[src/rtl/glb_sram_port_if.sv]
// One requester port of the global-buffer SRAM arbiter: req/gnt handshake,
// write payload, and the per-port read return.
interface glb_sram_port_if #(
  parameter int ADDR_WIDTH = 11,
  parameter int DATA_WIDTH = 64
);
  logic                    req;
  logic                    wen;
  logic [ADDR_WIDTH-1:0]   addr;
  logic [DATA_WIDTH-1:0]   wdata;
  logic [DATA_WIDTH/8-1:0] wstrb;
  logic                    gnt;
  logic                    rd_valid;
  logic [DATA_WIDTH-1:0]   rd_data;

  modport master (
    output req, wen, addr, wdata, wstrb,
    input  gnt, rd_valid, rd_data
  );

  modport slave (
    input  req, wen, addr, wdata, wstrb,
    output gnt, rd_valid, rd_data
  );
endinterface

[src/rtl/glb_sram_arbiter.sv]
// Init sequencer and two-port round-robin arbiter for a single-port
// global-buffer SRAM macro with active-low CEB/WEB/BWEB pins.
module glb_sram_arbiter #(
  parameter int ADDR_WIDTH = 11,
  parameter int DATA_WIDTH = 64,
  parameter bit INIT_EN    = 1'b1
) (
  input  logic                  i_clk,
  input  logic                  i_reset_n,
  glb_sram_port_if.slave        p0,
  glb_sram_port_if.slave        p1,
  output logic                  o_init_done,
  output logic                  o_mem_ceb,
  output logic                  o_mem_web,
  output logic [ADDR_WIDTH-1:0] o_mem_a,
  output logic [DATA_WIDTH-1:0] o_mem_d,
  output logic [DATA_WIDTH-1:0] o_mem_bweb,
  input  logic [DATA_WIDTH-1:0] i_mem_q
);

  localparam int                    STRB_W    = DATA_WIDTH / 8;
  localparam logic [ADDR_WIDTH-1:0] LAST_ADDR = '1;

  typedef enum logic {
    ST_CLEAR = 1'b0,
    ST_RUN   = 1'b1
  } state_t;

  function automatic logic [DATA_WIDTH-1:0] strb_to_bweb(
    input logic [STRB_W-1:0] strb
  );
    logic [DATA_WIDTH-1:0] bweb;
    bweb = '1;
    for (int b = 0; b < STRB_W; b++) begin
      bweb[b*8 +: 8] = {8{~strb[b]}};
    end
    return bweb;
  endfunction

  state_t                r_state;
  state_t                w_state_nxt;
  logic [ADDR_WIDTH-1:0] r_clr_cnt;
  logic [ADDR_WIDTH-1:0] w_clr_cnt_nxt;
  logic                  r_last_gnt;
  logic                  r_init_done;
  logic                  r_p0_rd_vld_p1;
  logic                  r_p1_rd_vld_p1;
  logic                  w_gnt0;
  logic                  w_gnt1;

  // Stage p0 -> p1: state, arbitration history and read-valid return
  always_ff @(posedge i_clk) begin
    if (!i_reset_n) begin
      r_state        <= INIT_EN ? ST_CLEAR : ST_RUN;
      r_clr_cnt      <= '0;
      r_last_gnt     <= 1'b1;
      r_init_done    <= 1'b0;
      r_p0_rd_vld_p1 <= 1'b0;
      r_p1_rd_vld_p1 <= 1'b0;
    end else begin
      r_state        <= w_state_nxt;
      r_clr_cnt      <= w_clr_cnt_nxt;
      r_init_done    <= (w_state_nxt == ST_RUN);
      r_p0_rd_vld_p1 <= w_gnt0 & ~p0.wen;
      r_p1_rd_vld_p1 <= w_gnt1 & ~p1.wen;
      if (w_gnt0) begin
        r_last_gnt <= 1'b0;
      end else if (w_gnt1) begin
        r_last_gnt <= 1'b1;
      end
    end
  end

  // The macro pins are gated by reset so the array sees no access while held.
  always_comb begin
    w_state_nxt   = r_state;
    w_clr_cnt_nxt = r_clr_cnt;
    w_gnt0        = 1'b0;
    w_gnt1        = 1'b0;
    o_mem_ceb     = 1'b1;
    o_mem_web     = 1'b1;
    o_mem_a       = '0;
    o_mem_d       = '0;
    o_mem_bweb    = '1;
    if (i_reset_n) begin
      case (r_state)
        ST_CLEAR: begin
          o_mem_ceb     = 1'b0;
          o_mem_web     = 1'b0;
          o_mem_bweb    = '0;
          o_mem_a       = r_clr_cnt;
          w_clr_cnt_nxt = r_clr_cnt + 1'b1;
          if (r_clr_cnt == LAST_ADDR) begin
            w_state_nxt   = ST_RUN;
            w_clr_cnt_nxt = '0;
          end
        end
        ST_RUN: begin
          w_gnt0 = p0.req & (~p1.req | r_last_gnt);
          w_gnt1 = p1.req & (~p0.req | ~r_last_gnt);
          if (w_gnt0) begin
            o_mem_ceb  = 1'b0;
            o_mem_web  = ~p0.wen;
            o_mem_a    = p0.addr;
            o_mem_d    = p0.wdata;
            o_mem_bweb = p0.wen ? strb_to_bweb(p0.wstrb) : '1;
          end else if (w_gnt1) begin
            o_mem_ceb  = 1'b0;
            o_mem_web  = ~p1.wen;
            o_mem_a    = p1.addr;
            o_mem_d    = p1.wdata;
            o_mem_bweb = p1.wen ? strb_to_bweb(p1.wstrb) : '1;
          end
        end
        default: begin
          w_state_nxt = ST_RUN;
        end
      endcase
    end
  end

  assign p0.gnt      = w_gnt0;
  assign p1.gnt      = w_gnt1;
  assign p0.rd_valid = r_p0_rd_vld_p1;
  assign p1.rd_valid = r_p1_rd_vld_p1;
  assign p0.rd_data  = i_mem_q;
  assign p1.rd_data  = i_mem_q;
  assign o_init_done = r_init_done;

endmodule

[src/flat_wrapper.sv]
// flat-port wrapper written by rule: the top's interface ports become plain ports
module glb_sram_arbiter_flat 
#(
  parameter int ADDR_WIDTH = 11,
  parameter int DATA_WIDTH = 64,
  parameter bit INIT_EN    = 1'b1
)
  (i_clk, i_reset_n, o_init_done, o_mem_ceb, o_mem_web, o_mem_a, o_mem_d, o_mem_bweb, i_mem_q, p0_req, p0_wen, p0_addr, p0_wdata, p0_wstrb, p0_gnt, p0_rd_valid, p0_rd_data, p1_req, p1_wen, p1_addr, p1_wdata, p1_wstrb, p1_gnt, p1_rd_valid, p1_rd_data);
  glb_sram_port_if #(.ADDR_WIDTH(ADDR_WIDTH), .DATA_WIDTH(DATA_WIDTH)) p0_i ();
  glb_sram_port_if #(.ADDR_WIDTH(ADDR_WIDTH), .DATA_WIDTH(DATA_WIDTH)) p1_i ();
  input  logic i_clk;
  input  logic i_reset_n;
  output logic o_init_done;
  output logic o_mem_ceb;
  output logic o_mem_web;
  output logic [ADDR_WIDTH-1:0] o_mem_a;
  output logic [DATA_WIDTH-1:0] o_mem_d;
  output logic [DATA_WIDTH-1:0] o_mem_bweb;
  input  logic [DATA_WIDTH-1:0] i_mem_q;
  input wire logic [$bits(p0_i.req)-1:0] p0_req;
  input wire logic [$bits(p0_i.wen)-1:0] p0_wen;
  input wire logic [$bits(p0_i.addr)-1:0] p0_addr;
  input wire logic [$bits(p0_i.wdata)-1:0] p0_wdata;
  input wire logic [$bits(p0_i.wstrb)-1:0] p0_wstrb;
  output wire logic [$bits(p0_i.gnt)-1:0] p0_gnt;
  output wire logic [$bits(p0_i.rd_valid)-1:0] p0_rd_valid;
  output wire logic [$bits(p0_i.rd_data)-1:0] p0_rd_data;
  input wire logic [$bits(p1_i.req)-1:0] p1_req;
  input wire logic [$bits(p1_i.wen)-1:0] p1_wen;
  input wire logic [$bits(p1_i.addr)-1:0] p1_addr;
  input wire logic [$bits(p1_i.wdata)-1:0] p1_wdata;
  input wire logic [$bits(p1_i.wstrb)-1:0] p1_wstrb;
  output wire logic [$bits(p1_i.gnt)-1:0] p1_gnt;
  output wire logic [$bits(p1_i.rd_valid)-1:0] p1_rd_valid;
  output wire logic [$bits(p1_i.rd_data)-1:0] p1_rd_data;
  assign p0_i.req = p0_req;
  assign p0_i.wen = p0_wen;
  assign p0_i.addr = p0_addr;
  assign p0_i.wdata = p0_wdata;
  assign p0_i.wstrb = p0_wstrb;
  assign p0_gnt = p0_i.gnt;
  assign p0_rd_valid = p0_i.rd_valid;
  assign p0_rd_data = p0_i.rd_data;
  assign p1_i.req = p1_req;
  assign p1_i.wen = p1_wen;
  assign p1_i.addr = p1_addr;
  assign p1_i.wdata = p1_wdata;
  assign p1_i.wstrb = p1_wstrb;
  assign p1_gnt = p1_i.gnt;
  assign p1_rd_valid = p1_i.rd_valid;
  assign p1_rd_data = p1_i.rd_data;
  glb_sram_arbiter #(.ADDR_WIDTH(ADDR_WIDTH), .DATA_WIDTH(DATA_WIDTH), .INIT_EN(INIT_EN)) u_core (.i_clk(i_clk), .i_reset_n(i_reset_n), .p0(p0_i), .p1(p1_i), .o_init_done(o_init_done), .o_mem_ceb(o_mem_ceb), .o_mem_web(o_mem_web), .o_mem_a(o_mem_a), .o_mem_d(o_mem_d), .o_mem_bweb(o_mem_bweb), .i_mem_q(i_mem_q));
endmodule
[config.mk]
export PLATFORM = asap7
export DESIGN_NAME = glb_sram_arbiter_flat
export DESIGN_NICKNAME = d
export VERILOG_FILES = /design/src/rtl/glb_sram_port_if.sv /design/src/rtl/glb_sram_arbiter.sv /design/src/flat_wrapper.sv
export SDC_FILE = /design/constraint.sdc
export NUM_CORES = 1
export LEC_CHECK = 0
export BUFFER_PORTS_ARGS = -buffer_cell BUFx2_ASAP7_75t_R
export CORE_AREA = 0.5 0.5 16.8 17
export CORNER = BC
export DETAILED_ROUTE_END_ITERATION = 8
export DIE_AREA = 0 0 17.3 17.5
export PLACE_DENSITY = 0.59
export SLEW_MARGIN = 5
export SYNTH_ARGS = -nofsm -noshare
export SYNTH_HDL_FRONTEND = slang
export SYNTH_SLANG_ARGS = --single-unit
[constraint.sdc]
# times in ps, capacitances in fF
create_clock -name i_clk -period 190 [get_ports i_clk]
set_input_delay 38 -clock i_clk [delete_from_list [all_inputs] [get_ports i_clk]]
set_output_delay 38 -clock i_clk [all_outputs]
set_load 2 [all_outputs]
==> metrics, run 1 <==
CTS buffer count=3; Switching Fraction=0.2785; die span in y=between 15 and 20 um; M2 WL=550 um; Pwr per Cell Area=between 7000 and 8000 nW/um^2; NetSw=0.0001376 W; Final Cycle Share=1.304; WP buf/inv=3; syn_area_per_cell=approximately 0.10 sq um; DR vias/cell=between 6 and 7; synth top area cells=BUFx2 39%, AO22x1 22%, DFFHQNx1 11%, AOI221x1 4.3%, AO221x1 3.0%; Die X=17.30 um; cell row count=60; largest net degree at the start of global routing=16; root buffer cell=BUFx4; routability cong.=around 0.62; gr usage total=0.06176; count of different cell masters after synthesis=26; WL/cell=2.529 um; Crit. End Element=output port; critical path launch point type=register; Lkg Pwr=between 50 and 60 nW; area of the mapped netlist=38.32 sq um; vias in the first global route=between 4,000 and 5,000; post-route setup slack=-57.77 ps; combinational share of power=0.513; largest area contributor in the netlist=BUFx2; Clock Latency Late Sink=a little under 40 ps; Max-Cap Viols=0; grt ovf=0; first-pass GRT wire length=between 2000 and 2500 um; post-synth net total=just over 600; outcome=finished with violations; slowest CP cell=DFFHQNx1; initial core utilization=0.1455; vias=4,280; final slew viol count=0; RSZ-0062 raised after global routing=yes; CTS tree=done; Tmin final=between 200 and 250 ps; failing checks=setup timing; Bufs on Longest Clock Path=2; crit path cell chain=NAND2x1 > AND2x4 > AND3x1 > BUFx6f > AOI221x1 > BUFx3 > BUFx6f; H-tree depth=1; Gate Count Post-Synth=roughly 380; Detail Route M4 WL=~250 um; Arrival @ worst endpoint=~210 ps; CP dominant cell by count=BUFx6f; Rel. slew slack=0.8266; critical path data required time=around 150 ps; smallest hold slack=around 20 ps; final setup vio count=143; CP max FO=8; share of total power in sequential cells=0.251; Clk pin slew, worst setup/hold paths=between 10 and 15 ps; DR pass1 iterations=4; #FFs+latches synth=15; Worst IR Drop VDD=approximately 0.0028 V; TritonCTS sink count=15; final wirelength=roughly 1700 um; type of the tightest min-delay check=input pin to register; residual DRC count=0; Nets=796; Ys Warns=1; Crit path max-delay family=buffers and inverters; core area=~260 sq um; sequential share of the synthesized area=0.1142; Clock power frac=0.237; Starting DRT DRC Count=32; P_int=between 0.0003 and 0.0004 W; most used flip-flop cell after synthesis=DFFHQNx1; most frequent cells in the layout=175 x BUFx2, 108 x BUFx3, 89 x BUFx6f, 64 x AO22x2, 17 x INVx1; Antenna Nets Post-Route=0; Diodes inserted=0; Worst Tran Pin Value=between 50 and 60 ps; post-synth top area share=0.3881; placed cell area=between 50 and 60 sq um; most common cell after layout, fill and taps aside=BUFx2; design area=approximately 65 sq um; IO buf count=roughly 320; Fin. Hold Viols=0; post-DP HPWL=~1300 um; CP Class=register to output port; Sum Neg Setup Slack=-6965 ps; Achievable Freq=around 4.0 GHz; Clock Skew=between 2 and 2.5 ps; asr flop ratio synth=0; Top Ports=between 500 and 600; synthesis-to-layout area growth=70.32%; worst stage delay on the critical path=~43 ps; full die area=approximately 300 sq um; layout cell share with drive strength beyond 1=0.8497; Top Metal Used=M6; M3 WL post-DR=732 um
[cells by family after synthesis]
family                    Yosys count  synth area share
AOI/OAI and AO/OA                  96            0.3459
and+or+nand+nor                    41            0.1016
DFF                                15            0.1142
xor gates and xnor gates            4           0.01712
buffers and inverters             226            0.4212
[layout make-up]
cell class | instances | area (sq um)
repair buffers | 380 | 37.14
well taps | 120 | 3.499
flip-flops and latches | 15 | 4.374
fillers | 1125 | 198.1
clock buffers | 4 | 0.5395
inverters | 18 | 0.8019
multi-input cells | 142 | 18.91
[Yosys cell counts, types with 2 or more instances]
library cell  count
AOI221x1          8
OR5x1             3
AO221x1           8
OA211x2           7
OR4x1             6
AO22x1           64
AND2x2            8
BUFx2           204
XNOR2x2           3
BUFx3             2
BUFx6f            2
NAND2x1           7
OAI21x1           2
DFFHQNx1         15
AND3x1            9
OR3x1             5
INVx1            17
AO222x2           4
[repair_timing]
action                     in CTS  in global routing
hold buffers                    0                  0
gates resized for setup       297                 62
setup endpoints to repair     143                143
setup buffers                  19                  9
pin swaps                      72                 17
cloned                         10                  3
[power groups by stage]
stage	combinational, W	sequential (W)	clock (W)
6_report	0.000254	0.000124	0.000117
5_1_grt	0.000262	0.000124	0.000121
4_1_cts	0.000237	0.000124	0.000118
3_5_place_dp	0.000182	0.000128	0
3_3_place_gp	0.000181	0.000128	0
2_1_floorplan	0.000181	0.000127	0
[layer usage]
| metal | up-vias | track usage |
|---|---|---|
| M1 | 1523 | - |
| M2 | 1975 | 0.1138 |
| M3 | 445 | 0.1175 |
| M4 | 249 | 0.03827 |
| M5 | 88 | 0.02073 |
| M6 | 0 | 0.02292 |
| M7 | - | 0 |
[through the flow]
stage	utilization	setup slack (ps)	power, W	cells
after floorplan	-	-24.38	0.0003074	382
after global placement	0.2001	-29.43	0.0003092	639
after detailed placement	0.2001	-30.43	0.0003102	639
after CTS	0.2380	-57.15	0.0004786	672
after global routing	0.2478	-65.95	0.0005062	679
final	0.2478	-57.77	0.0004943	679
[worst register-to-register path, stage delays in order, from the launching register on]
cell and delay [ps]:
DFFHQNx1 43, NAND2x1 15, AND4x2 36, BUFx3 18, BUFx6f 13, BUFx3 15
NOR2x1 7, OR3x1 20
[final timing paths]
check	slack, ps	cells past startpoint	start	endpoint
setup / recovery	-58	7	u_core.r_last_gnt	o_mem_bweb[19]
hold reg to reg	47	2	u_core.r_clr_cnt[10]	u_core.o_init_done
hold / removal	20	3	p1_wen	u_core.p1.rd_valid
setup reg to reg	23	7	u_core.r_last_gnt	u_core.r_last_gnt
[registers in the layout, indices dropped and copies added, names as in the netlist]
| name | cells |
|---|---|
| u_core.o_init_done | 1 |
| u_core.r_last_gnt | 1 |
| u_core.r_clr_cnt | 11 |
| u_core.p0.rd_valid | 1 |
| u_core.p1.rd_valid | 1 |
Power figures use the tool's default switching activity.
==> inputs of run 2 (changes only) <==
Settings changed: ABC_CLOCK_PERIOD_IN_PS set to 190, CORE_AREA 0.5 0.5 16.8 17 to 1 1 16.4 16.6, DIE_AREA 0 0 17.3 17.5 to 0 0 17.4 17.6, PLACE_DENSITY 0.59 to 0.63.
==> metrics, run 2 (synthesis gave the netlist of run 1 again) <==
CTS tree=done (unchanged); worst reg2reg setup slack=20 ps (was 23 ps); layout cell share with drive strength beyond 1=0.7772 (was 0.8497); core area=236.0 sq um (was 263.3 sq um); design area=60.86 sq um (was 65.26 sq um); outcome=finished with violations (unchanged); Top Ports=510 (unchanged); Lkg Pwr=44.95 nW (was 51.21 nW); Largest register FFs=11 (unchanged); most common cell after layout, fill and taps aside=BUFx2 (unchanged); grt ovf=0 (unchanged); Pwr per Cell Area=8319 nW/um^2 (was 7575 nW/um^2); final slew viol count=0 (unchanged); DR vias/cell=6.353 (was 6.303); largest register by flop count=u_core.r_clr_cnt (unchanged); CP max FO=8 (unchanged); first-pass GRT wire length=2264 um (was 2319 um); Arrival @ worst endpoint=207 ps (was 210 ps); Clk pin slew, worst setup/hold paths=17 ps (was 14 ps); full die area=306.2 sq um (was 302.8 sq um); Achievable Freq=4.078 GHz (was 4.036 GHz); routability cong.=0.5787 (was 0.6211); Clock Skew=2.044 ps (was 2.200 ps); Rel. slew slack=0.8505 (was 0.8266); H-tree depth=1 (unchanged); synthesis-to-layout area growth=58.83% (was 70.32%); vias in the first global route=4,030 (was 4,392); Final Non-Filler Cells=657 (was 679); R2R depth=6 (was 7); total power=0.0005063 W (was 0.0004943 W); hold buffer count at cts=0 (unchanged); largest net degree at the start of global routing=38 (was 16); Hold Path Stages=3 (unchanged); Fin. Hold Viols=0 (unchanged); fin util=0.2578 (was 0.2478); critical path data required time=152 ps (about the same); CTS buffer count=3 (unchanged); post-route setup slack=-55.25 ps (was -57.77 ps); M2 WL=583 um (was 550 um); vias=4,174 (was 4,280); root buffer cell=BUFx4 (unchanged); Diodes inserted=0 (unchanged); Critical Path Start=u_core.r_last_gnt (unchanged); Nets=780 (was 796); Worst IR Drop VDD=0.004342 V (was 0.002792 V); Placed Cells=632 (was 639); TritonCTS sink count=15 (unchanged); Bufs on Longest Clock Path=2 (unchanged); DR pass1 iterations=3 (was 4); type of the tightest min-delay check=input pin to register (unchanged); Max-Cap Viols=0 (unchanged); residual DRC count=0 (unchanged); Detail Route M4 WL=284 um (was 245 um); IO buf count=317 (unchanged); Die X=17.40 um (was 17.30 um); reg2reg start=u_core.r_last_gnt (unchanged); Top Metal Used=M6 (unchanged); critical register-to-register path endpoint=u_core.p1.rd_valid (was u_core.r_last_gnt); Antenna Nets Post-Route=0 (unchanged); initial core utilization=0.1623 (was 0.1455); Sum Neg Setup Slack=-6930 ps (was -6965 ps); Worst Setup EP=o_mem_bweb[20] (was o_mem_bweb[19]); Final Cycle Share=1.291 (was 1.304); CP Class=register to output port (unchanged); Worst Tran Pin Value=47.83 ps (was 55.48 ps); most frequent cells in the layout=201 x BUFx2, 96 x BUFx3, 56 x BUFx6f, 37 x AO22x1, 27 x AO22x2 (was 175 x BUFx2, 108 x BUFx3, 89 x BUFx6f, 64 x AO22x2, 17 x INVx1); failing checks=setup timing (unchanged); critical path launch point type=register (unchanged); Tmin final=245.2 ps (was 247.8 ps); gr usage total=0.05924 (was 0.06176); final setup vio count=143 (unchanged); final wirelength=1677 um (was 1717 um); WL/cell=2.553 um (was 2.529 um); placed cell area=52.47 sq um (was 52.68 sq um); Starting DRT DRC Count=50 (was 32); RSZ-0062 raised after global routing=yes (unchanged); die span in y=17.60 um (was 17.50 um); Clock Latency Late Sink=39 ps (about the same); M3 WL post-DR=565 um (was 732 um); Crit. End Element=output port (unchanged); post-DP HPWL=1399 um (was 1299 um); cell row count=57 (was 60)
[run 2: critical path: stages (launching register included)]
cell and delay (ps):
DFFHQNx1 44, NAND2x1 15, AND2x4 17, AND3x1 20, BUFx6f 16, AOI221x1 17
BUFx6f 21, BUFx3 16
[run 2: worst min path at each step]
stage / end / slack, ps / startpoint
after global routing: u_core.p0.rd_valid / 18 / p0_wen
after detailed placement: u_core.o_init_done / 46 / u_core.r_clr_cnt[10]
final: u_core.p0.rd_valid / 18 / p0_wen
after CTS: u_core.p0.rd_valid / 18 / p0_wen
after global placement: u_core.o_init_done / 46 / u_core.r_clr_cnt[10]
after floorplan: u_core.o_init_done / 44 / u_core.r_clr_cnt[10]
[run 2: layout make-up]
cell class | count | area, sq um
fillers | 1039 | 175.2
repair buffers | 365 | 33.34
multi-input cells | 141 | 18.27
flip-flops and latches | 15 | 4.374
well taps | 114 | 3.324
inverters | 18 | 0.8019
clock buffers | 4 | 0.7436
[run 2: power by group]
group / switching [W] / internal (W)
logic: 0.0000847 / 0.000143
registers: 0.00000246 / 0.000121
clock network: 0.0000475 / 0.000108
total: 0.000135 / 0.000371
[run 2: through the flow]
step                      setup WS [ps]  hold slack, ps
after floorplan                  -24.38           44.41
after global placement           -27.69           45.69
after detailed placement         -29.12           46.50
after CTS                        -54.13           17.74
after global routing             -64.24           18.31
final                            -55.25           18.41
[run 2: per-layer routing]
metal  global-route usage  vias up
M1                      -     1489
M2                 0.1183     1902
M3                0.08738      440
M4                0.04014      228
M5                0.03948      115
M6                0.02221        0
M7                      0        -
[run 2: timing repair]
action,CTS,global route
hold endpoints to repair,0,0
pin swaps,20,14
gates cloned,3,7
endpoints found under the setup margin,143,143
resized for setup,121,120
setup buffers,6,5
==> inputs of run 3 (changes only) <==
Settings changed: ABC_CLOCK_PERIOD_IN_PS 190 to 209.
Clock period 190 ps to 209 ps, I/O delays scaled along.
==> metrics, run 3 (synthesis gave the netlist of run 1 again) <==
outcome=finished with violations (unchanged); failing checks=setup timing (unchanged); Starting DRT DRC Count=44 (was 50); Arrival @ worst endpoint=211 ps (was 207 ps); Worst Tran Pin Value=45.07 ps (was 47.83 ps); smallest hold slack=21.48 ps (was 18.41 ps); Switching Fraction=0.2692 (was 0.2661); Antenna Nets Post-Route=0 (unchanged); Top Ports=510 (unchanged); final setup vio count=142 (was 143); WP buf/inv=3 (unchanged); root buffer cell=BUFx4 (unchanged); Die X=17.40 um (unchanged); full die area=306.2 sq um (unchanged); Final Cycle Share=1.209; P_int=0.0003496 W (was 0.0003715 W); most common cell after layout, fill and taps aside=BUFx2 (unchanged); IO buf count=317 (unchanged); core area=236.0 sq um (unchanged); Rel. slew slack=0.8591 (was 0.8505); Worst IR Drop VDD=0.004906 V (was 0.004342 V); critical path launch point type=register (unchanged); Largest register FFs=11 (unchanged); hold path endpoint=u_core.p0.rd_valid (unchanged); NetSw=0.0001288 W (was 0.0001347 W); R2R depth=8 (was 6); Clk pin slew, worst setup/hold paths=17 ps (about the same); Nets=780 (unchanged); DR pass1 iterations=4 (was 3); share of total power in sequential cells=0.233 (was 0.244); RSZ-0062 raised after global routing=yes (unchanged); vias=4,255 (was 4,174); first-pass GRT wire length=2334 um (was 2264 um); WL/cell=2.667 um (was 2.553 um); H-tree depth=1 (unchanged); gr usage total=0.06135 (was 0.05924); routability cong.=0.5736 (was 0.5787); layout cell share with drive strength beyond 1=0.8435 (was 0.7772); reg2reg start=u_core.r_last_gnt (unchanged); fin util=0.2689 (was 0.2578); combinational share of power=0.470 (was 0.450); slowest CP cell=DFFHQNx1 (unchanged); Fin. Hold Viols=0 (unchanged); Crit. End Element=output port (unchanged); CP max FO=6 (was 8); CP dominant cell by count=BUFx6f (unchanged); Diodes inserted=0 (unchanged); worst stage delay on the critical path=44 ps (about the same); hold_sp=p0_wen (unchanged); placed cell area=52.01 sq um (was 52.47 sq um); worst reg2reg setup slack=26 ps (was 20 ps); largest net degree at the start of global routing=20 (was 38); DR vias/cell=6.476 (was 6.353); TritonCTS sink count=15 (unchanged); CTS tree=done (unchanged); critical path data required time=167 ps (was 152 ps); cell row count=57 (unchanged); post-DP HPWL=1393 um (was 1399 um); CTS buffer count=3 (unchanged); crit path cell chain=NAND2x1 > AND4x2 > BUFx6f > BUFx6f > AO22x2 > BUFx3 (was NAND2x1 > AND2x4 > AND3x1 > BUFx6f > AOI221x1 > BUFx6f > BUFx3); Clock power frac=0.297 (was 0.307); die span in y=17.60 um (unchanged); type of the tightest min-delay check=input pin to register (unchanged); synthesis-to-layout area growth=65.64% (was 58.83%); Clock Latency Late Sink=40 ps (was 39 ps); final wirelength=1752 um (was 1677 um); Bufs on Longest Clock Path=2 (unchanged); Clock Skew=2.310 ps (was 2.044 ps); final slew viol count=0 (unchanged); hold buffer count at cts=0 (unchanged); CP Class=register to output port (unchanged); Achievable Freq=around 4.0 GHz; largest register by flop count=u_core.r_clr_cnt (unchanged); Crit path max-delay family=simple AND/OR/NAND/NOR gates (was buffers and inverters); post-route setup slack=-43.76 ps (was -55.25 ps); initial core utilization=0.1623 (unchanged); Max-Cap Viols=0 (unchanged); critical register-to-register path endpoint=u_core.r_last_gnt (was u_core.p1.rd_valid); vias in the first global route=4,140 (was 4,030); Lkg Pwr=49.25 nW (was 44.95 nW); Hold Path Stages=3 (unchanged); grt ovf=0 (unchanged); Pwr per Cell Area=7538 nW/um^2 (was 8319 nW/um^2); Tmin final=about 250 ps; residual DRC count=0 (unchanged); design area=63.47 sq um (was 60.86 sq um); most frequent cells in the layout=180 x BUFx2, 91 x BUFx3, 84 x BUFx6f, 63 x AO22x2, 17 x INVx1 (was 201 x BUFx2, 96 x BUFx3, 56 x BUFx6f, 37 x AO22x1, 27 x AO22x2)
-- run 3: changes by cell type in the layout (fill, tap and decap cells not counted) --
cell and delta:
BUFx12f +1, AND2x4 +1, BUFx3 -5, AO22x2 +36, BUFx4f -3, AO22x1 -36, BUFx6f +28, AND2x2 -1
BUFx2 -21
-- run 3: worst min-delay path: cells and delay by family --
kind          cells  cell delay [ps]
buf+inv           2               17
simple gates      1               13
-- run 3: worst max-delay path by stage --
stage,depth (start not counted),startpoint,to,slack (ps)
4_1_cts,7,u_core.r_last_gnt,o_mem_bweb[0],-40
6_report,6,u_core.r_last_gnt,o_mem_d[61],-44
2_1_floorplan,6,u_core.r_last_gnt,o_mem_bweb[10],-9
5_1_grt,7,u_core.r_last_gnt,o_mem_bweb[8],-49
3_3_place_gp,7,p1_req,o_mem_bweb[3],-16
3_5_place_dp,7,p1_req,o_mem_bweb[7],-18
-- run 3: stage by stage --
step | power (W) | setup slack, ps | setup TNS, ps | instances
floorplan | 0.0002795 | -9.183 | -459.0 | 382
global placement | 0.0002852 | -16.27 | -854.5 | 626
detailed placement | 0.0002866 | -17.87 | -905.8 | 626
CTS | 0.0004550 | -40.46 | -4838 | 645
global route | 0.0004920 | -49.00 | -6007 | 657
finish | 0.0004784 | -43.76 | -5243 | 657
-- run 3: power groups by stage --
| stage | sequential, W | combinational, W | clock [W] |
|---|---|---|---|
| floorplan | 0.000115 | 0.000164 | 0 |
| global placement | 0.000115 | 0.000170 | 0 |
| detailed placement | 0.000115 | 0.000171 | 0 |
| CTS | 0.000112 | 0.000200 | 0.000144 |
| global route | 0.000112 | 0.000233 | 0.000147 |
| finish | 0.000111 | 0.000225 | 0.000142 |
-- run 3: cell type report --
type,count,area [sq um]
repair buffers,365,35.37
fillers,1019,172.6
well taps,114,3.324
clock buffers,4,0.7436
flip-flops and latches,15,4.374
inverters,18,0.8019
multi-input cells,141,18.85
-- run 3: what timing repair did --
item | CTS | global route
setup buffers | 10 | 5
gates resized for setup | 188 | 167
pin swaps | 44 | 33
cloned | 5 | 9
endpoints found under the setup margin | 142 | 142
-- run 3: layer usage --
layer,GRT usage,routed length (um),vias to the layer above
M7,0,0,-
M6,0.02221,58,2
M5,0.04001,184,115
M4,0.04001,258,222
M3,0.09304,615,417
M2,0.1221,635,2010
M1,-,-,1489
